Note: the PDK is modified. The flow below ran on IHP SG13G2 with a modified .lib file, in which the cells' delays, pin capacitances and power were randomly rescaled. The results are therefore not those of the original IHP SG13G2. The other PDK files (.lef, .gds, wire RC) are unchanged.

File: src/rtl/fft_twiddle_stream.sv
// Streaming twiddle-factor source for a radix-2 DIT FFT: one stage request yields
// W = exp(-j*2*pi*k/N) for all N/2 butterflies, LANES per beat, with valid/ready flow control.
module fft_twiddle_stream #(
    parameter int FFT_LOG2N = 6,
    parameter int LANES     = 8,
    parameter int WN_WID    = 10
) (
    input  logic                      clk,
    input  logic                      rst,
    input  logic                      start_i,
    input  logic [2:0]                stage_i,
    input  logic                      inv_i,
    output logic                      start_rdy_o,
    output logic [LANES*WN_WID-1:0]   wn_re_o,
    output logic [LANES*WN_WID-1:0]   wn_im_o,
    output logic                      valid_o,
    input  logic                      ready_i,
    output logic                      last_o,
    output logic                      err_o
);

    localparam int N     = 1 << FFT_LOG2N;
    localparam int BEATS = N / (2 * LANES);
    localparam int Q     = N / 4;
    localparam int SC    = 64 / N;
    localparam int BW    = (BEATS > 1) ? $clog2(BEATS) : 1;
    localparam int PW    = LANES * WN_WID;

    typedef enum logic {IDLE, RUN} state_t;

    state_t              state;
    logic [BW-1:0]       beat_p1;
    logic [2:0]          stage_q;
    logic                inv_q;
    logic                vld_p1;
    logic                last_p1;
    logic                err_p1;
    logic [PW-1:0]       re_p1;
    logic [PW-1:0]       im_p1;

    logic                legal;
    logic                accept;
    logic                advance;
    logic                hs_last;
    logic [BW-1:0]       beat_p0;
    logic [2:0]          s_p0;
    logic                inv_p0;
    logic [PW-1:0]       re_p0;
    logic [PW-1:0]       im_p0;
    logic [2*WN_WID-1:0] tw;

    // Quarter-wave cosine in Q8: round(256*cos(2*pi*m/64)), m = 0..16
    function automatic logic [8:0] cos_rom(input logic [4:0] m);
        case (m)
            5'd0:    cos_rom = 9'd256;
            5'd1:    cos_rom = 9'd255;
            5'd2:    cos_rom = 9'd251;
            5'd3:    cos_rom = 9'd245;
            5'd4:    cos_rom = 9'd237;
            5'd5:    cos_rom = 9'd226;
            5'd6:    cos_rom = 9'd213;
            5'd7:    cos_rom = 9'd198;
            5'd8:    cos_rom = 9'd181;
            5'd9:    cos_rom = 9'd162;
            5'd10:   cos_rom = 9'd142;
            5'd11:   cos_rom = 9'd121;
            5'd12:   cos_rom = 9'd98;
            5'd13:   cos_rom = 9'd74;
            5'd14:   cos_rom = 9'd50;
            5'd15:   cos_rom = 9'd25;
            default: cos_rom = 9'd0;
        endcase
    endfunction

    function automatic logic signed [WN_WID-1:0] sext_neg(input logic [8:0] mag, input logic neg);
        logic signed [WN_WID-1:0] v;
        v = signed'({{(WN_WID-9){1'b0}}, mag});
        return neg ? -v : v;
    endfunction

    // Butterfly j of stage s -> exponent k, then fold the half circle onto the quarter-wave ROM
    function automatic logic [2*WN_WID-1:0] twiddle(input int j, input int s, input logic inv);
        int k;
        int kp;
        logic signed [WN_WID-1:0] re;
        logic signed [WN_WID-1:0] im;
        k = (j & ((1 << s) - 1)) << (FFT_LOG2N - 1 - s);
        kp = k - Q;
        if (k < Q) begin
            re = sext_neg(cos_rom(5'(k * SC)), 1'b0);
            im = sext_neg(cos_rom(5'((Q - k) * SC)), 1'b1);
        end else begin
            re = sext_neg(cos_rom(5'((Q - kp) * SC)), 1'b1);
            im = sext_neg(cos_rom(5'(kp * SC)), 1'b1);
        end
        if (inv) begin
            im = -im;
        end
        return {re, im};
    endfunction

    assign legal       = int'(stage_i) < FFT_LOG2N;
    assign hs_last     = vld_p1 && ready_i && last_p1;
    assign start_rdy_o = (state == IDLE) || hs_last;
    assign accept      = start_i && start_rdy_o && legal;
    assign advance     = vld_p1 && ready_i && !last_p1;

    // Stage p0: next beat to present, either beat 0 of a new request or the successor
    always_comb begin
        beat_p0 = accept ? '0 : beat_p1 + BW'(1);
        s_p0    = accept ? stage_i : stage_q;
        inv_p0  = accept ? inv_i : inv_q;
        re_p0   = '0;
        im_p0   = '0;
        tw      = '0;
        for (int l = 0; l < LANES; l++) begin
            tw = twiddle(int'(beat_p0) * LANES + l, int'(s_p0), inv_p0);
            re_p0[l*WN_WID +: WN_WID] = tw[2*WN_WID-1:WN_WID];
            im_p0[l*WN_WID +: WN_WID] = tw[WN_WID-1:0];
        end
    end

    // Stage p1: registered beat; held while the consumer stalls
    always_ff @(posedge clk or posedge rst) begin
        if (rst) begin
            state   <= IDLE;
            beat_p1 <= '0;
            stage_q <= '0;
            inv_q   <= 1'b0;
            vld_p1  <= 1'b0;
            last_p1 <= 1'b0;
            err_p1  <= 1'b0;
            re_p1   <= '0;
            im_p1   <= '0;
        end else begin
            err_p1 <= start_i && start_rdy_o && !legal;
            if (accept || advance) begin
                state   <= RUN;
                beat_p1 <= beat_p0;
                stage_q <= s_p0;
                inv_q   <= inv_p0;
                vld_p1  <= 1'b1;
                last_p1 <= (beat_p0 == BW'(BEATS - 1));
                re_p1   <= re_p0;
                im_p1   <= im_p0;
            end else if (hs_last) begin
                state   <= IDLE;
                vld_p1  <= 1'b0;
                last_p1 <= 1'b0;
            end
        end
    end

    assign wn_re_o = re_p1;
    assign wn_im_o = im_p1;
    assign valid_o = vld_p1;
    assign last_o  = last_p1;
    assign err_o   = err_p1;

endmodule

File: config.mk
export PLATFORM = ihp-sg13g2
export DESIGN_NAME = fft_twiddle_stream
export DESIGN_NICKNAME = d
export VERILOG_FILES = /design/src/rtl/fft_twiddle_stream.sv
export SDC_FILE = /design/constraint.sdc
export NUM_CORES = 1
export LEC_CHECK = 0
export BUFFER_PORTS_ARGS = -buffer_cell sg13g2_buf_2
export CAP_MARGIN = 15
export CELL_PAD_IN_SITES_DETAIL_PLACEMENT = 1
export CELL_PAD_IN_SITES_GLOBAL_PLACEMENT = 1
export CORE_UTILIZATION = 45
export CTS_CLUSTER_DIAMETER = 100
export DETAILED_ROUTE_END_ITERATION = 16
export HOLD_SLACK_MARGIN = 0.1
export LIB_FILES = /design/modified/sg13g2_stdcell_typ_1p20V_25C.lib
export PLACE_DENSITY = 0.93
export SYNTH_ARGS = -nofsm -noshare
export SYNTH_HDL_FRONTEND = slang
export SYNTH_MEMORY_MAX_BITS = 65536
export SYNTH_SLANG_ARGS = --single-unit
File: constraint.sdc
create_clock -name clk -period 9.7 [get_ports clk]
set_input_delay 0.97 -clock clk [delete_from_list [all_inputs] [get_ports clk]]
set_output_delay 0.97 -clock clk [all_outputs]
set_load 0.1 [all_outputs]
File: ihp-sg13g2_excerpts/config.mk
# Excerpt of ihp-sg13g2/config.mk
# The design's config.mk overrides what is set with ?=.
export DONT_USE_CELLS += \
sg13g2_lgcp_1 \
sg13g2_sighold \
sg13g2_slgcp_1 \
sg13g2_dfrbp_2
export MIN_ROUTING_LAYER    ?= Metal2
export MAX_ROUTING_LAYER    ?= Metal5
File: ihp-sg13g2_excerpts/tech.lef
# Excerpt of ihp-sg13g2/lef/sg13g2_tech.lef
LAYER Metal1
  TYPE ROUTING ;
  DIRECTION HORIZONTAL ;
  PITCH 0.42 ;
  WIDTH 0.16 ;
END Metal1
LAYER Metal2
  TYPE ROUTING ;
  DIRECTION VERTICAL ;
  PITCH 0.48 ;
  WIDTH 0.20 ;
END Metal2
LAYER Metal3
  TYPE ROUTING ;
  DIRECTION HORIZONTAL ;
  PITCH 0.42 ;
  WIDTH 0.20 ;
END Metal3
LAYER Metal4
  TYPE ROUTING ;
  DIRECTION VERTICAL ;
  PITCH 0.48 ;
  WIDTH 0.20 ;
END Metal4
LAYER Metal5
  TYPE ROUTING ;
  DIRECTION HORIZONTAL ;
  PITCH 0.42 ;
  WIDTH 0.20 ;
END Metal5
# Excerpt of ihp-sg13g2/lef/sg13g2_stdcell.lef
SITE CoreSite
  CLASS CORE ;
  SIZE 0.48 BY 3.78 ;
END CoreSite
File: ihp-sg13g2_excerpts/setRC.tcl
# Excerpt of ihp-sg13g2/setRC.tcl
# Resistance in kohm and capacitance in pF, per um of wire. Final timing uses extracted values instead.
set_layer_rc -layer Metal2 -resistance 2.53519E-03 -capacitance 1.69121E-04
set_layer_rc -layer Metal3 -resistance 1.54329E-03 -capacitance 1.82832E-04
set_layer_rc -layer Metal4 -resistance 6.31424E-04 -capacitance 1.66454E-04
set_layer_rc -layer Metal5 -resistance 6.84051E-04 -capacitance 8.57431E-05
set_wire_rc -signal -resistance 2.07259E-03 -capacitance 1.73072E-04
set_wire_rc -clock -resistance 2.48603E-03 -capacitance 1.44812E-04
File: ihp-sg13g2_excerpts/modified/cells.lib
/* modified .lib (not the original values) */
/* Excerpt of the modified library that the flow read. It holds, for a selection of cell families,
   the type with the most instances after synthesis of the first run. Some cells of the worst setup
   path after layout of the first run are included. Some of that path's arcs have their delay table,
   with only the index points near the path's slews and loads. Of an arc's conditions, only those
   that set its delay on the path are kept. The other tables are samples, cut to their first index
   points. Other cells, attributes and tables are omitted. */
/* /design/modified/sg13g2_stdcell_typ_1p20V_25C.lib (modified) */
library (sg13g2_stdcell_typ_1p20V_25C) {
  delay_model : table_lookup;
  capacitive_load_unit (1,pf);
  leakage_power_unit : "1pW";
  time_unit : "1ns";
  voltage_unit : "1V";
  nom_voltage : 1.2;
  power_lut_template (POWER_7x7ds1) {
    variable_1 : input_transition_time;
    variable_2 : total_output_net_capacitance;
  }
  lu_table_template (TIMING_DELAY_7x7ds1) {
    variable_1 : input_net_transition;
    variable_2 : total_output_net_capacitance;
  }
  power_lut_template (passive_POWER_7x1ds1) {
    variable_1 : input_transition_time;
  }
  cell (sg13g2_a21o_2) {
    area : 14.5152;
    pin (X) {
      direction : "output";
      function : "((A1*A2)+B1)";
      timing () {
        related_pin : "A2";
        timing_sense : positive_unate;
        timing_type : combinational;
        when : "!B1";
        cell_fall (TIMING_DELAY_7x7ds1) {
          index_1 ("0.174, 0.3294");
          index_2 ("0.001, 0.0468");
          values ( \
            "0.145538, 0.208546", \
            "0.176514, 0.242078" \
          );
        }
      }
    }
    pin (A1) {
      direction : "input";
      capacitance : 0.00321759;
    }
    pin (A2) {
      direction : "input";
      capacitance : 0.00321054;
    }
    pin (B1) {
      direction : "input";
      capacitance : 0.00305087;
    }
  }
  cell (sg13g2_a21oi_1) {
    area : 9.072;
    cell_leakage_power : 98.4502;
    pin (Y) {
      direction : "output";
      function : "!((A1*A2)+B1)";
    }
    pin (A1) {
      direction : "input";
      capacitance : 0.00334545;
    }
    pin (A2) {
      direction : "input";
      capacitance : 0.00338493;
    }
    pin (B1) {
      direction : "input";
      capacitance : 0.0031949;
    }
  }
  cell (sg13g2_and2_1) {
    area : 9.072;
    cell_leakage_power : 118.345;
    pin (X) {
      direction : "output";
      function : "(A*B)";
      timing () {
        related_pin : "A";
        timing_sense : positive_unate;
        timing_type : combinational;
        cell_rise (TIMING_DELAY_7x7ds1) {
          index_1 ("0.0186, 0.0966");
          index_2 ("0.001, 0.0234, 0.039");
          values ( \
            "0.0543639, 0.110767, 0.146604", \
            "0.0807595, 0.137961, 0.173735" \
          );
        }
      }
    }
    pin (A) {
      direction : "input";
      capacitance : 0.00251713;
    }
    pin (B) {
      direction : "input";
      capacitance : 0.00251076;
    }
  }
  cell (sg13g2_buf_1) {
    area : 7.2576;
    cell_leakage_power : 110.317;
    pin (X) {
      direction : "output";
      function : "A";
      timing () {
        related_pin : "A";
        timing_sense : positive_unate;
        timing_type : combinational;
        cell_rise (TIMING_DELAY_7x7ds1) {
          index_1 ("0.0966, 0.174, 0.3294, 0.6408");
          index_2 ("0.039, 0.0648, 0.108");
          values ( \
            "0.175516, 0.240868, 0.350372", \
            "0.195052, 0.260514, 0.369871", \
            "0.224029, 0.289195, 0.398424", \
            "0.265826, 0.33091, 0.439733" \
          );
        }
      }
    }
    pin (A) {
      direction : "input";
      capacitance : 0.00221812;
    }
  }
  cell (sg13g2_dfrbpq_1) {
    area : 48.9888;
    cell_leakage_power : 387.992;
    pin (Q) {
      direction : "output";
      function : "IQ";
      timing () {
        related_pin : "CLK";
        timing_sense : non_unate;
        timing_type : rising_edge;
        cell_rise (TIMING_DELAY_7x7ds1) {
          index_1 ("0.0186, 0.0966, 0.174");
          index_2 ("0.001, 0.0234");
          values ( \
            "0.164128, 0.232634", \
            "0.203577, 0.272687", \
            "0.23053, 0.299513" \
          );
        }
      }
    }
    pin (CLK) {
      direction : "input";
      capacitance : 0.00274198;
      internal_power () {
        rise_power (passive_POWER_7x1ds1) {
          index_1 ("0.0186, 0.0966, 0.174");
          values ( \
            "0.0181168, 0.0174832, 0.0175265" \
          );
        }
      }
    }
    pin (D) {
      direction : "input";
      capacitance : 0.00140542;
    }
    pin (RESET_B) {
      direction : "input";
      capacitance : 0.00503579;
    }
    ff (IQ,IQN) {
      clear : "RESET_B'";
      clocked_on : "CLK";
      next_state : "D";
    }
  }
  cell (sg13g2_inv_1) {
    area : 5.4432;
    cell_leakage_power : 57.9629;
    pin (Y) {
      direction : "output";
      function : "!(A)";
      timing () {
        related_pin : "A";
        timing_sense : negative_unate;
        timing_type : combinational;
        cell_rise (TIMING_DELAY_7x7ds1) {
          index_1 ("0.0186, 0.0966, 0.174");
          index_2 ("0.001, 0.0234, 0.039");
          values ( \
            "0.0255002, 0.105272, 0.15889", \
            "0.0493934, 0.15795, 0.213704", \
            "0.0613295, 0.199677, 0.261934" \
          );
        }
      }
    }
    pin (A) {
      direction : "input";
      capacitance : 0.0026954;
    }
  }
  cell (sg13g2_mux2_1) {
    area : 18.144;
    cell_leakage_power : 253.729;
    pin (X) {
      direction : "output";
      function : "(!S*A0)+(S*A1)";
      timing () {
        related_pin : "A0";
        timing_sense : positive_unate;
        timing_type : combinational;
        cell_rise (TIMING_DELAY_7x7ds1) {
          index_1 ("0.0186, 0.0966, 0.174");
          index_2 ("0.001, 0.0234");
          values ( \
            "0.0660981, 0.125182", \
            "0.0958103, 0.155173", \
            "0.116029, 0.176139" \
          );
        }
      }
    }
    pin (A0) {
      direction : "input";
      capacitance : 0.00264152;
    }
    pin (A1) {
      direction : "input";
      capacitance : 0.00274038;
    }
    pin (S) {
      direction : "input";
      capacitance : 0.00479779;
    }
  }
  cell (sg13g2_nand2_1) {
    area : 7.2576;
    cell_leakage_power : 79.6207;
    pin (Y) {
      direction : "output";
      function : "!(A*B)";
      timing () {
        related_pin : "B";
        timing_sense : negative_unate;
        timing_type : combinational;
        cell_fall (TIMING_DELAY_7x7ds1) {
          index_1 ("0.0186, 0.0966, 0.174");
          index_2 ("0.001, 0.0234");
          values ( \
            "0.0490853, 0.179445", \
            "0.0835722, 0.231084", \
            "0.10356, 0.274903" \
          );
        }
      }
      internal_power () {
        related_pin : "B";
        rise_power (POWER_7x7ds1) {
          index_1 ("0.0186, 0.0966, 0.174");
          index_2 ("0.001, 0.0234, 0.039");
          values ( \
            "0.00358694, 0.00385824, 0.00381286", \
            "0.00330642, 0.00360792, 0.00361748", \
            "0.00352035, 0.00349453, 0.00356276" \
          );
        }
      }
    }
    pin (A) {
      direction : "input";
      capacitance : 0.00349198;
    }
    pin (B) {
      direction : "input";
      capacitance : 0.00360353;
    }
  }
  cell (sg13g2_nand2b_1) {
    area : 9.072;
    pin (Y) {
      direction : "output";
      function : "!(!A_N*B)";
      timing () {
        related_pin : "A_N";
        timing_sense : positive_unate;
        timing_type : combinational;
        cell_fall (TIMING_DELAY_7x7ds1) {
          index_1 ("0.0186, 0.0966");
          index_2 ("0.0234, 0.039, 0.0648");
          values ( \
            "0.22216, 0.311871, 0.459956", \
            "0.268082, 0.358008, 0.506262" \
          );
        }
      }
    }
    pin (A_N) {
      direction : "input";
      capacitance : 0.00271304;
    }
    pin (B) {
      direction : "input";
      capacitance : 0.0036607;
    }
  }
  cell (sg13g2_nand3_1) {
    area : 9.072;
    pin (Y) {
      direction : "output";
      function : "!(A*B*C)";
      timing () {
        related_pin : "A";
        timing_sense : negative_unate;
        timing_type : combinational;
        cell_rise (TIMING_DELAY_7x7ds1) {
          index_1 ("0.3294, 0.6408, 1.263");
          index_2 ("0.0234, 0.039, 0.0648");
          values ( \
            "0.30764, 0.395091, 0.5159", \
            "0.41544, 0.533296, 0.691305", \
            "0.55284, 0.722714, 0.937955" \
          );
        }
      }
    }
    pin (A) {
      direction : "input";
      capacitance : 0.00348452;
    }
    pin (B) {
      direction : "input";
      capacitance : 0.00364148;
    }
    pin (C) {
      direction : "input";
      capacitance : 0.0036048;
    }
  }
  cell (sg13g2_nor2_1) {
    area : 7.2576;
    cell_leakage_power : 50.5833;
    pin (Y) {
      direction : "output";
      function : "!(A+B)";
      timing () {
        related_pin : "A";
        timing_sense : negative_unate;
        timing_type : combinational;
        cell_rise (TIMING_DELAY_7x7ds1) {
          index_1 ("0.0186, 0.0966");
          index_2 ("0.001, 0.0234, 0.039");
          values ( \
            "0.0390115, 0.160813, 0.244307", \
            "0.0610179, 0.189757, 0.273533" \
          );
        }
      }
    }
    pin (A) {
      direction : "input";
      capacitance : 0.00340556;
    }
    pin (B) {
      direction : "input";
      capacitance : 0.00326935;
    }
  }
  cell (sg13g2_o21ai_1) {
    area : 9.072;
    cell_leakage_power : 110.177;
    pin (Y) {
      direction : "output";
      function : "!((A1+A2)*B1)";
      timing () {
        related_pin : "A2";
        timing_sense : negative_unate;
        timing_type : combinational;
        cell_rise (TIMING_DELAY_7x7ds1) {
          index_1 ("0.0966, 0.174");
          index_2 ("0.001, 0.0234, 0.039");
          values ( \
            "0.0799866, 0.229313, 0.327342", \
            "0.0987732, 0.260983, 0.359411" \
          );
        }
      }
      internal_power () {
        related_pin : "B1";
        rise_power (POWER_7x7ds1) {
          index_1 ("0.0186, 0.0966, 0.174");
          index_2 ("0.001, 0.0234");
          values ( \
            "0.00226124, 0.00294696", \
            "0.00205646, 0.00263182", \
            "0.00225444, 0.00243867" \
          );
        }
      }
    }
    pin (A1) {
      direction : "input";
      capacitance : 0.00397843;
    }
    pin (A2) {
      direction : "input";
      capacitance : 0.00394191;
    }
    pin (B1) {
      direction : "input";
      capacitance : 0.00378736;
    }
  }
  cell (sg13g2_or2_1) {
    area : 9.072;
    cell_leakage_power : 108.001;
    pin (X) {
      direction : "output";
      function : "(A+B)";
      timing () {
        related_pin : "A";
        timing_sense : positive_unate;
        timing_type : combinational;
        cell_rise (TIMING_DELAY_7x7ds1) {
          index_1 ("0.0186, 0.0966, 0.174");
          index_2 ("0.001, 0.0234, 0.039");
          values ( \
            "0.0518574, 0.112554, 0.152512", \
            "0.086048, 0.147226, 0.187233", \
            "0.108097, 0.170075, 0.210044" \
          );
        }
      }
    }
    pin (A) {
      direction : "input";
      capacitance : 0.00298719;
    }
    pin (B) {
      direction : "input";
      capacitance : 0.00277952;
    }
  }
  cell (sg13g2_xnor2_1) {
    area : 14.5152;
    cell_leakage_power : 151.918;
    pin (Y) {
      direction : "output";
      function : "!(A^B)";
      timing () {
        related_pin : "A";
        timing_sense : non_unate;
        timing_type : combinational;
        cell_rise (TIMING_DELAY_7x7ds1) {
          index_1 ("0.0186, 0.0966, 0.174");
          index_2 ("0.001, 0.0234, 0.039");
          values ( \
            "0.0484125, 0.165909, 0.245949", \
            "0.0729246, 0.194539, 0.274902", \
            "0.088152, 0.219267, 0.300324" \
          );
        }
      }
    }
    pin (A) {
      direction : "input";
      capacitance : 0.00612775;
    }
    pin (B) {
      direction : "input";
      capacitance : 0.00554626;
    }
  }
}
Results with the modified .lib:
======== Yosys cells after proc, flatten, opt, wreduce, memory -nomap -nowiden ========
Memory sizes are Yosys's and may differ from the RTL's.
Cells that the tools add are included.
word-level totals
  memories kept ........................... 32
  flip-flop bits (word level) ............. 169
  logic and storage cells ................. 231
  bits of input ports ..................... 8
  ROM bits ................................ 4608
memory list
  name             words  width  read ports  clocked after memory_dff  wr ports  RTL line  RTL
  (no name shown)  16     9      1           0                         0         54        case (m)
  (no name shown)  16     9      1           0                         0         54
  (no name shown)  16     9      1           0                         0         54
  (no name shown)  16     9      1           0                         0         54
  (no name shown)  16     9      1           0                         0         54
  (no name shown)  16     9      1           0                         0         54
  +26 memories     -      -      -           -                         -         -
operators by class
  eq/ne operators ......................... 1
  add/subtract/negate cells ............... 66
  reductions and logical operators ........ 11
  multiplexer cells ....................... 86
  shift-type cells ........................ 9
  order comparisons ....................... 9
  bitwise logic cells ..................... 9
operator list
  cell                     count
  $mux W9                  56
  $lt A32 B6 Y1 const B    8
  $shl A32 B32 Y32         8
  $mux W10                 24
  $neg A9 Y10              24
  $and A7 B32 Y32          7
  $neg A10 Y10             8
  $sub A5 B5 Y5 const A    16
  $sub A5 B5 Y5 const B    8
  $and A6 B32 Y32          1
  $shl A1 B3 Y32 const A   1
  $sub A32 B2 Y32 const B  1
  $add A5 B3 Y6 const B    4
  $add A5 B2 Y6 const B    2
  $add A5 B1 Y6 const B    1
  $logic_and A1 B1 Y1      6
  $mux W1                  4
  $sub A3 B3 Y4 const A    1
  $lt A3 B3 Y1 const B     1
  $mux W3                  1
  $add A2 B1 Y2 const B    1
  $eq A2 B2 Y1 const B     1
  $logic_not A1 Y1         2
  $logic_or A1 B1 Y1       2
  other kinds (3)          3

======== Depth between registers and ports, before layout ========
Gate-level depths: netlist of the first run.
An unclocked memory read counts as a cell.
  depth in word-level cells ............... 18
  depth in mapped cells ................... 13

======== Worst setup path after synthesis of the first run ========
Ideal clock, no wire load.
  kind .................................... input -> output
  start ................................... input ready_i
  end ..................................... output start_rdy_o
  path slack .............................. 6998 ps
  arrival time ............................ 1732 ps
  data required time ...................... 8730 ps
  stages on the path ...................... 2
  cells stage by stage .................... nand2_2 nand2_1
on the way
  longest elaborated chain between the ends .. 3
ends and longest elaborated chain
  what                               RTL line  RTL
  from (decl)                        17        input logic ready_i,
  $logic_and A1 B1 Y1 (2 in series)  103       assign hs_last = vld_p1 && ready_i && last_p1;
  $logic_or A1 B1 Y1                 104       assign start_rdy_o = (state == IDLE) || hs_last;
  to (decl)                          13        output logic start_rdy_o,
No other way between the ends.

======== Worst setup path after layout of the first run ========
  start ................................... input ready_i
  end ..................................... register im_p1[33] (netlist: wn_im_o[33])
on the way
  longest elaborated chain between the ends .. 18
  elaborated cells on any way between the ends .. 30
  classes of those cells .................. add/sub (8); order compare (1); shift (2); mux (9); bitwise (1); reduce/logical (7); memory (2)
ends and longest elaborated chain
  what                               RTL line  RTL
  $logic_and A1 B1 Y1 (*)            103, 106
  $logic_and A1 B1 Y1                103
  $logic_or A1 B1 Y1                 104
  $logic_and A1 B1 Y1 (2 in series)  105       assign accept = start_i && start_rdy_o && legal;
  $mux W3                            111       s_p0 = accept ? stage_i : stage_q;
  $shl A1 B3 Y32                     87        k = (j & ((1 << s) - 1)) << (FFT_LOG2N - 1 - s);
  $sub A32 B2 Y32                    87
  $and A7 B32 Y32                    87
  $shl A32 B32 Y32                   87
  $sub A5 B5 Y5 (on tied branches)   88, 91
  $mem_v2 Z16 W9                     -
  $mux W9                            54
  $mux W9                            89        if (k < Q) begin
  $neg A9 Y10                        78        return neg ? -v : v;
  $mux W10                           89
  $neg A10 Y10                       97        im = -im;
  $mux W10                           96        if (inv) begin
  to (signal assigned)               145       im_p1 <= im_p0;
  to (decl)                          39        logic [PW-1:0] im_p1;
Every way passes the cells marked *; elsewhere a longest branch is shown, timed or not. The select of a mux whose other input is x is not followed.
A chain may end at the register's enable or synchronous reset.

======== The excerpt's cells in the synthesized netlist of the first run ========
instances and area
  cell              count  area of all instances (um^2)
  dfrbpq_1          127    6221.6
  nand2_1           90     653.2
  buf_1             80     580.6
  o21ai_1           76     689.5
  a21oi_1           68     616.9
  nor2_1            51     370.1
  inv_1             36     196.0
  mux2_1            31     562.5
  nand3_1           11     99.8
  and2_1            7      63.5
  xnor2_1           6      87.1
  nand2b_1          6      54.4
  or2_1             5      45.4
  a21o_2            1      14.5
  other types (19)  108    1249.4
  total             703    11504.4

======== Worst setup path after layout of the first run, arc by arc ========
Loads are pin plus wire capacitance. Wire resistance can move a delay away from a plain table lookup.
start of the path
  kind .................................... input -> register
  arrival at the input port ............... 0.9700 ns
arcs
  cell      pins      transitions   input wire delay (ns)  input slew (ns)  load (pF)  cell delay (ns)
  buf_2     A to X    rise to rise  0.0000                 0.0001           0.0176     0.0659
  nand2_2   B to Y    rise to fall  0.0002                 0.0412           0.0336     0.1594
  a21o_2    A2 to X   fall to fall  0.0004                 0.1807           0.0167     0.1685
  nand2b_1  A_N to Y  fall to fall  0.0001                 0.0408           0.0442     0.3544
  nand3_1   A to Y    fall to rise  0.0005                 0.3605           0.0375     0.3997
  buf_1     A to X    rise to rise  0.0009                 0.3173           0.0415     0.2275
  nand4_1   B to Y    rise to fall  0.0007                 0.1592           0.0287     0.4869
  nand3_1   C to Y    fall to rise  0.0007                 0.5104           0.0044     0.2020
  nand2_1   B to Y    rise to fall  0.0000                 0.1647           0.0048     0.1294
  o21ai_1   A2 to Y   fall to rise  0.0000                 0.0969           0.0042     0.1017
end of the path
  arrival time ............................ 3.2690 ns
  data required time ...................... 9.8995 ns
  path slack .............................. 6.6305 ns

Results with the modified .lib:
==> results.txt, run 1 <==
Result of the run: complete, but fails checks
Violated checks: max-fanout violations
Top layer used by detailed routing: Metal5
Mean routed wirelength per cell: 36.8 um
Launch point of the critical path: ready_i
Post-CTS setup buffers: 0
Hold Crit Start: wn_im_o[50]$_DFFE_PP0P_
Count of maximum capacitance violations: 0
Warnings from Yosys: 1
Required time worst endpoint: 9.90 ns
Area share of the largest cell type after synthesis: 54.1%
CTS tree: built
Num Clock Sinks: 127
Net count after synthesis: 711
Total standard cell area after synthesis: 11,500 um2
GR Util All Layers: 11.7%
Unrepaired setup endpoints after global routing: no
Routed wire length: 33.3 mm
Share of the yosys chip area belonging to registers: 54.1%
Number of buffers between clock root and the deepest sink: 3
Pin count of the biggest net entering global routing: 17
DRT Metal2 WL: 16.6 mm
P&R area growth vs syn: 24.7%
Mapped Cells: 703
Top fanout value on the critical path: 8
Maximum clock skew at final layout: 0.0264 ns
Largest vdd supply drop: 2.66 mV
Minimum period implied by the final worst setup slack: 3.07 ns
# rows: 41
Final #Nets: 915
CP Data Arrival Time: 3.27 ns
Total I/O pin count: 172
Antenna diode count: 0
Total power consumption of the routed design: 4760 uW
Routed wl Metal3: 14.5 mm
Number of max-fanout violations in the final report: 1
Reg-to-Reg Start: last_o$_DFFE_PP0P_
Number of well taps: 0
Number of fill cells in the layout: 1,626
Cell Pwr Density: 332 nW/um2
Register-to-register setup slack: 7.04 ns
Final design utilization: 58.1%
Total DRC errors in the routed layout: 0
Starting DRC count in detailed routing: 422
Via count of the first global-routing pass: 6,245
Final Hold Fails: 0
Slew headroom: 78.1%
Ratio of routed vias to standard cells: 6.67
F_max: 326 MHz
Buffer cell driving the clock tree root: sg13g2_buf_8
Critical path capture point: wn_im_o[33]$_DFFE_PP0P_
Capture point of the worst reg-to-reg path: wn_im_o[33]$_DFFE_PP0P_
Setup WS pre-CTS: 6.45 ns
Clock slew at reported path FFs: 0.02 ns
Width of the die: 195 um
Die area: 38,000 um2
Initial antenna violation count: 0
Metal4 Wirelength: 2.24 mm
Clk Latency, worst-skew pair: 0.34 ns
Tcrit/Tclk final: 31.6%
Starting Density: 46.6%
Number of max-slew violations in the final report: 0
Vias after detailed routing: 6,039
Number of CTS-inserted buffers: 49
Final setup slack of the worst path: 6.63 ns
Post-cts gate resize count: 0
Number of buffers inserted for hold repair after clock tree synthesis: 0
Antenna-violating nets left: 0
Hold/Removal Path Class: reg2reg
Seq cells post-synth: 127
Final setup vio count: 0
Port Buffer Count: 171
Top area cells in the synthesized netlist: sg13g2_dfrbpq_1 54%, sg13g2_o21ai_1 6.0%, sg13g2_nand2_1 5.7%
Vertical extent of the die: 195 um
Layout cell share with drive strength beyond 1: 25.8%
Biggest area consumer among synthesized cells: sg13g2_dfrbpq_1
Global-route wire length before repair: 49.9 mm
H-tree depth reported by CTS: 5
Number of distinct library cells after synthesis: 33
HPWL after detailed placement: 24.2 mm
Std-Cell Core Area: 24,700 um2
Avg Inst Size Synth: 16.4 um2
Setup total negative slack: 0 ns
Tightest hold margin: 0.296 ns
Static leakage: 0.541 uW
Number of cell instances on the worst register-to-register path: 9
Weighted congestion reported at the end of routability-driven placement: 0.553
Global route total overflow: 0
First drt pass iteration count: 5
Critical path capture point type: flip-flop
Kind of critical path: in2reg
Worst-margin pin slew: 0.550 ns
Worst Setup Start Kind: input pin
-- per-stage QoR --
step / cells / area [um2]
finish: 906 / 14300
global route: 906 / 14300
CTS: 906 / 14300
detailed placement: 856 / 12800
global placement: 856 / 12800
floorplan: 703 / 11500
-- area by class of cell --
| cell class | instances | area, um2 | share of cell area, % |
|---|---|---|---|
| inverter | 37 | 203 | 1.42 |
| clock inverter | 1 | 5.44 | 0.0379 |
| sequential | 127 | 6220 | 43.4 |
| multi-input combinational | 442 | 4290 | 29.9 |
| timing repair buffer | 250 | 2120 | 14.8 |
| clock buffer | 49 | 1500 | 10.5 |
-- worst min-delay path by stage --
stage,to,depth (start not counted)
3_3_place_gp,wn_re_o[16]$_DFFE_PP0P_,2
5_1_grt,wn_im_o[31]$_DFFE_PP0P_,1
3_5_place_dp,wn_re_o[65]$_DFFE_PP0P_,1
6_report,wn_im_o[50]$_DFFE_PP0P_,1
2_1_floorplan,stage_q[2]$_DFFE_PP0P_,2
4_1_cts,wn_im_o[31]$_DFFE_PP0P_,1
-- per-layer routing --
layer | vias up | GRT usage (%)
Metal5 | - | 0
Metal4 | 6 | 1.07
Metal3 | 293 | 17.6
Metal2 | 2903 | 29.4
Metal1 | 2837 | -
-- sequential cells by signal (all words and copies together) (netlist names) --
name and count:
last_o 1, inv_q 1, stage_q 3, beat_p1 2, valid_o 1, wn_re_o 57, err_o 1, wn_im_o 61
-- critical path: stages --
cell and delay [ns]:
sg13g2_buf_2 0.07, sg13g2_nand2_2 0.16, sg13g2_a21o_2 0.17, sg13g2_nand2b_1 0.35, sg13g2_nand3_1 0.40, sg13g2_buf_1 0.23, sg13g2_nand4_1 0.49, sg13g2_nand3_1 0.20
sg13g2_nand2_1 0.13, sg13g2_o21ai_1 0.10
-- where the power goes --
part	total, uW	internal (uW)	switching (uW)
Combinational	2150	539	1610
Clock	815	615	200
Sequential	1800	1700	100
Total	4760	2850	1910
-- cells in the final DEF (no fill, tap or decap), drive strengths merged, types with 7 or more instances in the layout --
cell	Yosys	layout
nand2	96	96
o21ai	76	76
dfrbpq	127	127
a22oi	20	20
inv	37	38
mux2	31	31
nand2b	8	8
a21o	21	21
buf	97	299
a21oi	69	69
and2	7	7
nor3	19	19
nand3	11	11
nor2	52	52
-- cell usage after synthesis, drive strengths merged --
library cell  number
a21o              21
a21oi             69
a221oi             6
a22oi             20
and2               7
and3               2
and4               1
buf               97
dfrbpq           127
inv               37
mux2              31
nand2             96
nand2b             8
nand3             11
nand4              3
nor2              52
nor2b              6
nor3              19
nor4               3
o21ai             76
or2                5
xnor2              6
-- cells by family after synthesis --
family                 synth area share [%]
AO/OA/AOI/OAI                          16.5
XOR/XNOR                              0.757
buffers and inverters                  8.67
flip-flops                             54.1
multiplexers                           4.89
AND/OR/NAND/NOR                        15.1
(Power assumes the default switching activity.)
==> inputs of run 2 (changes only) <==
--- a/config.mk
+++ b/config.mk
@@ -9,12 +9,12 @@
 export CAP_MARGIN = 15
 export CELL_PAD_IN_SITES_DETAIL_PLACEMENT = 1
 export CELL_PAD_IN_SITES_GLOBAL_PLACEMENT = 1
-export CORE_UTILIZATION = 45
+export CORE_UTILIZATION = 37
 export CTS_CLUSTER_DIAMETER = 100
 export DETAILED_ROUTE_END_ITERATION = 16
 export HOLD_SLACK_MARGIN = 0.1
 export LIB_FILES = /design/modified/sg13g2_stdcell_typ_1p20V_25C.lib
-export PLACE_DENSITY = 0.93
+export PLACE_DENSITY = 0.82
 export SYNTH_ARGS = -nofsm -noshare
 export SYNTH_HDL_FRONTEND = slang
 export SYNTH_MEMORY_MAX_BITS = 65536
==> constraint.sdc (replaced) <==
create_clock -name clk -period 2.7 [get_ports clk]
set_input_delay 0.27 -clock clk [delete_from_list [all_inputs] [get_ports clk]]
set_output_delay 0.27 -clock clk [all_outputs]
set_load 0.1 [all_outputs]
Results with the modified .lib:
==> run 2 against run 1 <==
Worst setup slack worse by 6.3 ns; via count down 3.4%; worst hold slack worse by 0.13 ns; clock skew down 0.0048 ns; count of clock-buffer cells in the layout unchanged; the flow still finishes with violations (max-fanout violations); register-to-register slack worse by 6.7 ns; critical path type is now reg2reg; highest routed layer unchanged; combinational power rose to 3.6 times the previous value.
==> results.txt, run 2 (synthesis results as in run 1) <==
Capture point of the worst reg-to-reg path: wn_im_o[33]$_DFFE_PP0P_
Static leakage: 0.829 uW (+53%)
Pin count of the biggest net entering global routing: 17 (unchanged)
Clk Latency, worst-skew pair: 0.34 ns (about the same)
Cell count after placement: 863 (+0.82%)
Number of max-slew violations in the final report: 0 (unchanged)
Std-Cell Core Area: 30,500 um2 (+24%)
Global route total overflow: 0 (unchanged)
Total DRC errors in the routed layout: 0 (unchanged)
Slew headroom: 80.8% (+2.7 points)
Antenna-violating nets left: 0 (unchanged)
Port Buffer Count: 171 (unchanged)
Minimum period implied by the final worst setup slack: 2.33 ns
Result of the run: complete, but fails checks
Final Hold Fails: 0 (unchanged)
Commonest non-fill, non-tap cells in the layout: 172 x sg13g2_buf_2, 127 x sg13g2_dfrbpq_1, 90 x sg13g2_nand2_1
Hold Crit Start: ready_i
Worst Setup Start Kind: flip-flop
Mean routed wirelength per cell: 36.0 um (-2.0%)
F_max: 428 MHz
Buffer cell driving the clock tree root: sg13g2_buf_8
P&R area growth vs syn: 25.2%
Unrepaired setup endpoints after global routing: no
Initial antenna violation count: 0 (unchanged)
Metal4 Wirelength: 873 um (-61%)
Starting Density: 37.7% (-8.9 points)
Tcrit/Tclk final: 86.5%
Total power consumption of the routed design: 17,100 uW (+260%)
CP Data Arrival Time: 2.52 ns (-0.75 ns)
Hold EP: last_o$_DFFE_PP0P_
Vertical extent of the die: 211 um (+8.4%)
Register-to-register setup slack: 0.37 ns (-6.67 ns)
Worst hold stages: 3 (+2)
DRT Metal2 WL: 17.1 mm (+3.1%)
Global route hottest layer: Metal2
Total placed instance area: 12,900 um2 (+0.42%)
Count of maximum capacitance violations: 0 (unchanged)
Metal3 track demand over resource: 15.8% (-1.9 points)
Number of CTS-inserted buffers: 49 (unchanged)
Via count of the first global-routing pass: 6,154 (-1.5%)
Number of well taps: 0 (unchanged)
CTS tree: built
Cell Pwr Density: 1190 nW/um2 (+260%)
Routed wire length: 32.9 mm (-1.3%)
Number of flip-flops under the largest register name: 61 (unchanged)
Crit path largest cell delay: 0.46 ns (-0.03 ns)
Setup total negative slack: 0 ns (unchanged)
Vias after detailed routing: 5,835 (-3.4%)
Width of the die: 211 um (+8.4%)
Critical Path, Cell by Cell: nand2_2 > a21o_2 > nand2b_1 > a22oi_1 > nand4_1 > nand3_1 > nand2_1 > o21ai_1
Design area: 14,400 um2 (+0.38%)
Layout cell share with drive strength beyond 1: 25.8% (about the same)
Antenna diode count: 0 (unchanged)
First drt pass iteration count: 4 (-1)
Violated checks: max-fanout violations
Global routing usage on Metal2: 24.3% (-5.1 points)
Number of buffers inserted for hold repair after clock tree synthesis: 0 (unchanged)
Global Route Metal4 Usage: 0.139% (-0.93 points)
Non-filler instance count after layout: 913 (+0.77%)
HPWL after detailed placement: 25.3 mm (+4.5%)
Hold/Removal Path Class: in2reg
Global-route wire length before repair: 48.6 mm (-2.5%)
# rows: 46 (+12%)
GR Util All Layers: 9.83% (-1.8 points)
Number of max-fanout violations in the final report: 1 (unchanged)
Final setup vio count: 0 (unchanged)
Final #Nets: 922 (+0.77%)
Starting DRC count in detailed routing: 338 (-20%)
Weighted congestion reported at the end of routability-driven placement: 0.520 (-6.0%)
Ratio of routed vias to standard cells: 6.39 (-4.1%)
Largest vdd supply drop: 11.6 mV (+340%)
Critical path capture point type: flip-flop
Post-cts gate resize count: 0 (unchanged)
Reg-to-Reg Start: last_o$_DFFE_PP0P_
H-tree depth reported by CTS: 5 (unchanged)
Leading cell type in the layout, fill and taps excluded: sg13g2_buf_2
Post-CTS setup buffers: 0 (unchanged)
Maximum clock skew at final layout: 0.0217 ns (-0.00479 ns)
Die area: 44,700 um2 (+18%)
Num Clock Sinks: 127 (unchanged)
Kind of critical path: reg2reg
CP max-delay cell: sg13g2_nand4_1
Number of buffers between clock root and the deepest sink: 3 (unchanged)
Worst-margin pin slew: 0.481 ns (-0.0685 ns)
Required time worst endpoint: 2.89 ns (-7.01 ns)
Clock slew at reported path FFs: 0.02 ns (about the same)
Top fanout value on the critical path: 8 (unchanged)
Total I/O pin count: 172 (unchanged)
Number of cell instances on the worst register-to-register path: 8 (-1)
Routed wl Metal3: 14.9 mm (+2.8%)
## run 2: cell count changes in the layout (fill, tap and decap cells not counted), sizes merged
cell	change
buf	+7
## run 2: power by group
part           internal (uW)  switching, uW
Combinational           1960           5730
Sequential              6110            351
Clock                   2210            709
## run 2: worst max path at each step
stage	slack, ns	endpoint	startpoint	cells after the start
global route	0.15	wn_im_o[33]$_DFFE_PP0P_	last_o$_DFFE_PP0P_	8
finish	0.37	wn_im_o[33]$_DFFE_PP0P_	last_o$_DFFE_PP0P_	8
detailed placement	0.37	wn_im_o[66]$_DFFE_PP0P_	ready_i	11
global placement	0.46	wn_im_o[33]$_DFFE_PP0P_	ready_i	9
floorplan	0.71	wn_im_o[33]$_DFFE_PP0P_	last_o$_DFFE_PP0P_	11
CTS	0.41	wn_im_o[66]$_DFFE_PP0P_	last_o$_DFFE_PP0P_	10
## run 2: cell type report
cell class | count | area [um2]
fillers | 2104 | 16100
flip-flops and latches | 127 | 6220
multi-input cells | 442 | 4290
repair buffers | 257 | 2180
clock buffers | 49 | 1500
inverters | 37 | 205
clock inverters | 1 | 5.44
## run 2: stage by stage
| step | hold slack (ns) | utilization [%] | setup slack, ns |
|---|---|---|---|
| global route | 0.137 | 47.1 | 0.150 |
| CTS | 0.136 | 47.1 | 0.405 |
| detailed placement | 0.292 | 42.2 | 0.374 |
| global placement | 0.288 | 42.2 | 0.461 |
| finish | 0.166 | 47.1 | 0.366 |
| floorplan | 0.315 | - | 0.706 |
## run 2: critical path: cells and delay by family (launching register included)
kind	cells	cell delay (ns)
AO/OA/AOI/OAI	3	0.62
flip-flops	1	0.25
AND/OR/NAND/NOR	5	1.31
## run 2: layer usage
metal,up-vias,part of all wire [%]
Metal5,-,0.17
Metal1,2860,-
Metal3,126,45
Metal2,2841,52
Metal4,8,2.7
==> inputs of run 3 (changes only) <==
--- a/config.mk
+++ b/config.mk
@@ -9,6 +9,7 @@
 export CAP_MARGIN = 15
 export CELL_PAD_IN_SITES_DETAIL_PLACEMENT = 1
 export CELL_PAD_IN_SITES_GLOBAL_PLACEMENT = 1
+export CORE_ASPECT_RATIO = 1.1
 export CORE_UTILIZATION = 37
 export CTS_CLUSTER_DIAMETER = 100
 export DETAILED_ROUTE_END_ITERATION = 16
==> constraint.sdc (replaced) <==
create_clock -name clk -period 2.7 [get_ports clk]
set_input_delay 0.27 -clock clk [delete_from_list [all_inputs] [get_ports clk]]
set_output_delay 0.27 -clock clk [all_outputs]
set_load 0.01 [all_outputs]
Results with the modified .lib:
==> run 3 against run 2 <==
The flow still finishes with violations (max-fanout violations); global-route usage is 0.094 points lower; critical path depth stayed put; sequential share of layout area hardly changed; final cell count is 0.11% higher; largest cell class unchanged; design area hardly changed; first-iteration DRC count is 2.7% lower; worst hold slack better by 0.024 ns; routed wire length is 1.2% lower; largest power group is now registers; critical path type unchanged; via count hardly changed; combinational power is 42% lower; power is 19% lower; clock power hardly changed.
==> results.txt, run 3 (synthesis results as in run 1) <==
Commonest non-fill, non-tap cells in the layout: 172 x sg13g2_buf_2, 127 x sg13g2_dfrbpq_1, 90 x sg13g2_nand2_1
Hold/Removal Path Class: in2reg
GR Util All Layers: 9.74% (-0.094 points)
Starting Density: 37.9% (+0.19 points)
Final setup vio count: 0 (unchanged)
Cell count after placement: 864 (+0.12%)
F_max: 439 MHz (+2.4%)
Worst-margin pin slew: 0.539 ns (+0.0575 ns)
Tcrit/Tclk final: 84.4% (-2.1 points)
Area used by sequential logic in the layout: 6220 um2 (unchanged)
Number of max-slew violations in the final report: 0 (unchanged)
Number of fill cells in the layout: 2,101 (-0.14%)
Count of maximum capacitance violations: 0 (unchanged)
Starting DRC count in detailed routing: 329 (-2.7%)
Number of cell instances on the worst register-to-register path: 8 (unchanged)
Buffer cell driving the clock tree root: sg13g2_buf_8
Largest vdd supply drop: 12.0 mV (+3.3%)
# rows: 48 (+4.3%)
P&R area growth vs syn: 25.2% (about the same)
Antenna-violating nets left: 0 (unchanged)
Critical path capture point type: flip-flop
Number of max-fanout violations in the final report: 1 (unchanged)
Minimum period implied by the final worst setup slack: 2.28 ns (-0.0556 ns)
Multi-input combinational cell area: 4290 um2 (unchanged)
Unrepaired setup endpoints after global routing: no
Hold EP: last_o$_DFFE_PP0P_
Number of flip-flops under the largest register name: 61 (unchanged)
Kind of critical path: reg2reg
Number of CTS-inserted buffers: 49 (unchanged)
Weighted congestion reported at the end of routability-driven placement: 0.540 (+3.9%)
Pin count of the biggest net entering global routing: 17 (unchanged)
Vias after detailed routing: 5,838 (+0.051%)
Die area: 44,700 um2 (about the same)
Reg-to-Reg Start: last_o$_DFFE_PP0P_
Total power consumption of the routed design: 13,800 uW (-19%)
Result of the run: complete, but fails checks
Clock slew at reported path FFs: 0.02 ns (about the same)
Global route total overflow: 0 (unchanged)
Num Clock Sinks: 127 (unchanged)
Layout cell share with drive strength beyond 1: 25.8% (-0.028 points)
Static leakage: 0.816 uW (-1.5%)
Leading cell type in the layout, fill and taps excluded: sg13g2_buf_2
Slew headroom: 78.5% (-2.3 points)
Required time worst endpoint: 2.91 ns (+0.02 ns)
Cell Pwr Density: 961 nW/um2 (-19%)
Final design utilization: 47.4% (+0.26 points)
Global-route wire length before repair: 48.1 mm (-1.1%)
Capture point of the worst reg-to-reg path: wn_im_o[61]$_DFFE_PP0P_
Total I/O pin count: 172 (unchanged)
Ratio of routed vias to standard cells: 6.39 (about the same)
H-tree depth reported by CTS: 5 (unchanged)
Hold Crit Start: ready_i
HPWL after detailed placement: 24.9 mm (-1.4%)
Post-cts gate resize count: 0 (unchanged)
Std-Cell Core Area: 30,400 um2 (-0.50%)
Total DRC errors in the routed layout: 0 (unchanged)
CTS tree: built
Antenna diode count: 0 (unchanged)
Final #Nets: 923 (+0.11%)
Via count of the first global-routing pass: 6,130 (-0.39%)
Setup total negative slack: 0 ns (unchanged)
Clk Latency, worst-skew pair: 0.34 ns (about the same)
Worst Setup Start Kind: flip-flop
Port Buffer Count: 171 (unchanged)
Non-filler instance count after layout: 914 (+0.11%)
Post-CTS setup buffers: 0 (unchanged)
Number of buffers between clock root and the deepest sink: 3 (unchanged)
Register-to-register setup slack: 0.42 ns (+0.06 ns)
Mean routed wirelength per cell: 35.6 um (-1.3%)
Maximum clock skew at final layout: 0.0214 ns (-0.000296 ns)
Routed wire length: 32.5 mm (-1.2%)
First drt pass iteration count: 4 (unchanged)
CP Data Arrival Time: 2.48 ns (-0.04 ns)
Width of the die: 203 um (-3.9%)
Vertical extent of the die: 220 um (+4.1%)
Worst hold stages: 3 (unchanged)
Number of buffers inserted for hold repair after clock tree synthesis: 0 (unchanged)
Number of well taps: 0 (unchanged)
Final Hold Fails: 0 (unchanged)
Initial antenna violation count: 0 (unchanged)
Top fanout value on the critical path: 7 (-1)
Violated checks: max-fanout violations
run 3: changes by cell type in the layout (fill, tap and decap cells not counted), sizes merged:
cell  before  now
buf      306  307
run 3: through the flow:
step                cell area (um2)  hold slack [ns]  setup WS [ns]
global placement              12900            0.290          0.492
CTS                           14400            0.157          0.494
detailed placement            12900            0.293          0.495
finish                        14400            0.190          0.421
global route                  14400            0.187          0.315
floorplan                     11500            0.303          0.843
run 3: where the power goes:
part / total, uW / switching (uW) / internal (uW)
sequential: 6450 / 338 / 6110
combinational: 4490 / 2570 / 1920
clock: 2910 / 702 / 2210
total: 13800 / 3610 / 10200
run 3: layer usage:
metal	global-route usage, %	wire, um	vias to the layer above
Metal5	0	6	-
Metal4	0.394	1260	4
Metal3	15.2	14700	169
Metal2	24.5	16500	2805
Metal1	-	-	2860
run 3: how the worst max path moves through the flow:
stage / end / start
after floorplan: beat_p1[0]$_DFFE_PP0P_ / rst
after global placement: wn_im_o[61]$_DFFE_PP0P_ / ready_i
after detailed placement: wn_im_o[61]$_DFFE_PP0P_ / ready_i
after CTS: wn_im_o[61]$_DFFE_PP0P_ / last_o$_DFFE_PP0P_
after global routing: wn_im_o[61]$_DFFE_PP0P_ / last_o$_DFFE_PP0P_
final: wn_im_o[61]$_DFFE_PP0P_ / last_o$_DFFE_PP0P_
run 3: worst max-delay path, cell delays in order, from the launching register on:
cell,delay (ns)
sg13g2_dfrbpq_1,0.26
sg13g2_nand2_2,0.22
sg13g2_a21o_1,0.21
sg13g2_nand2_2,0.14
sg13g2_nand2_1,0.37
sg13g2_nor4_1,0.53
sg13g2_nor2_1,0.20
sg13g2_nand2_1,0.15
sg13g2_a221oi_1,0.07
run 3: layout make-up:
class	instances	area share, %
clock buffer	49	10.4
timing repair buffer	258	15.2
sequential	127	43.2
inverter	37	1.42
clock inverter	1	0.0378
multi-input combinational	442	29.7
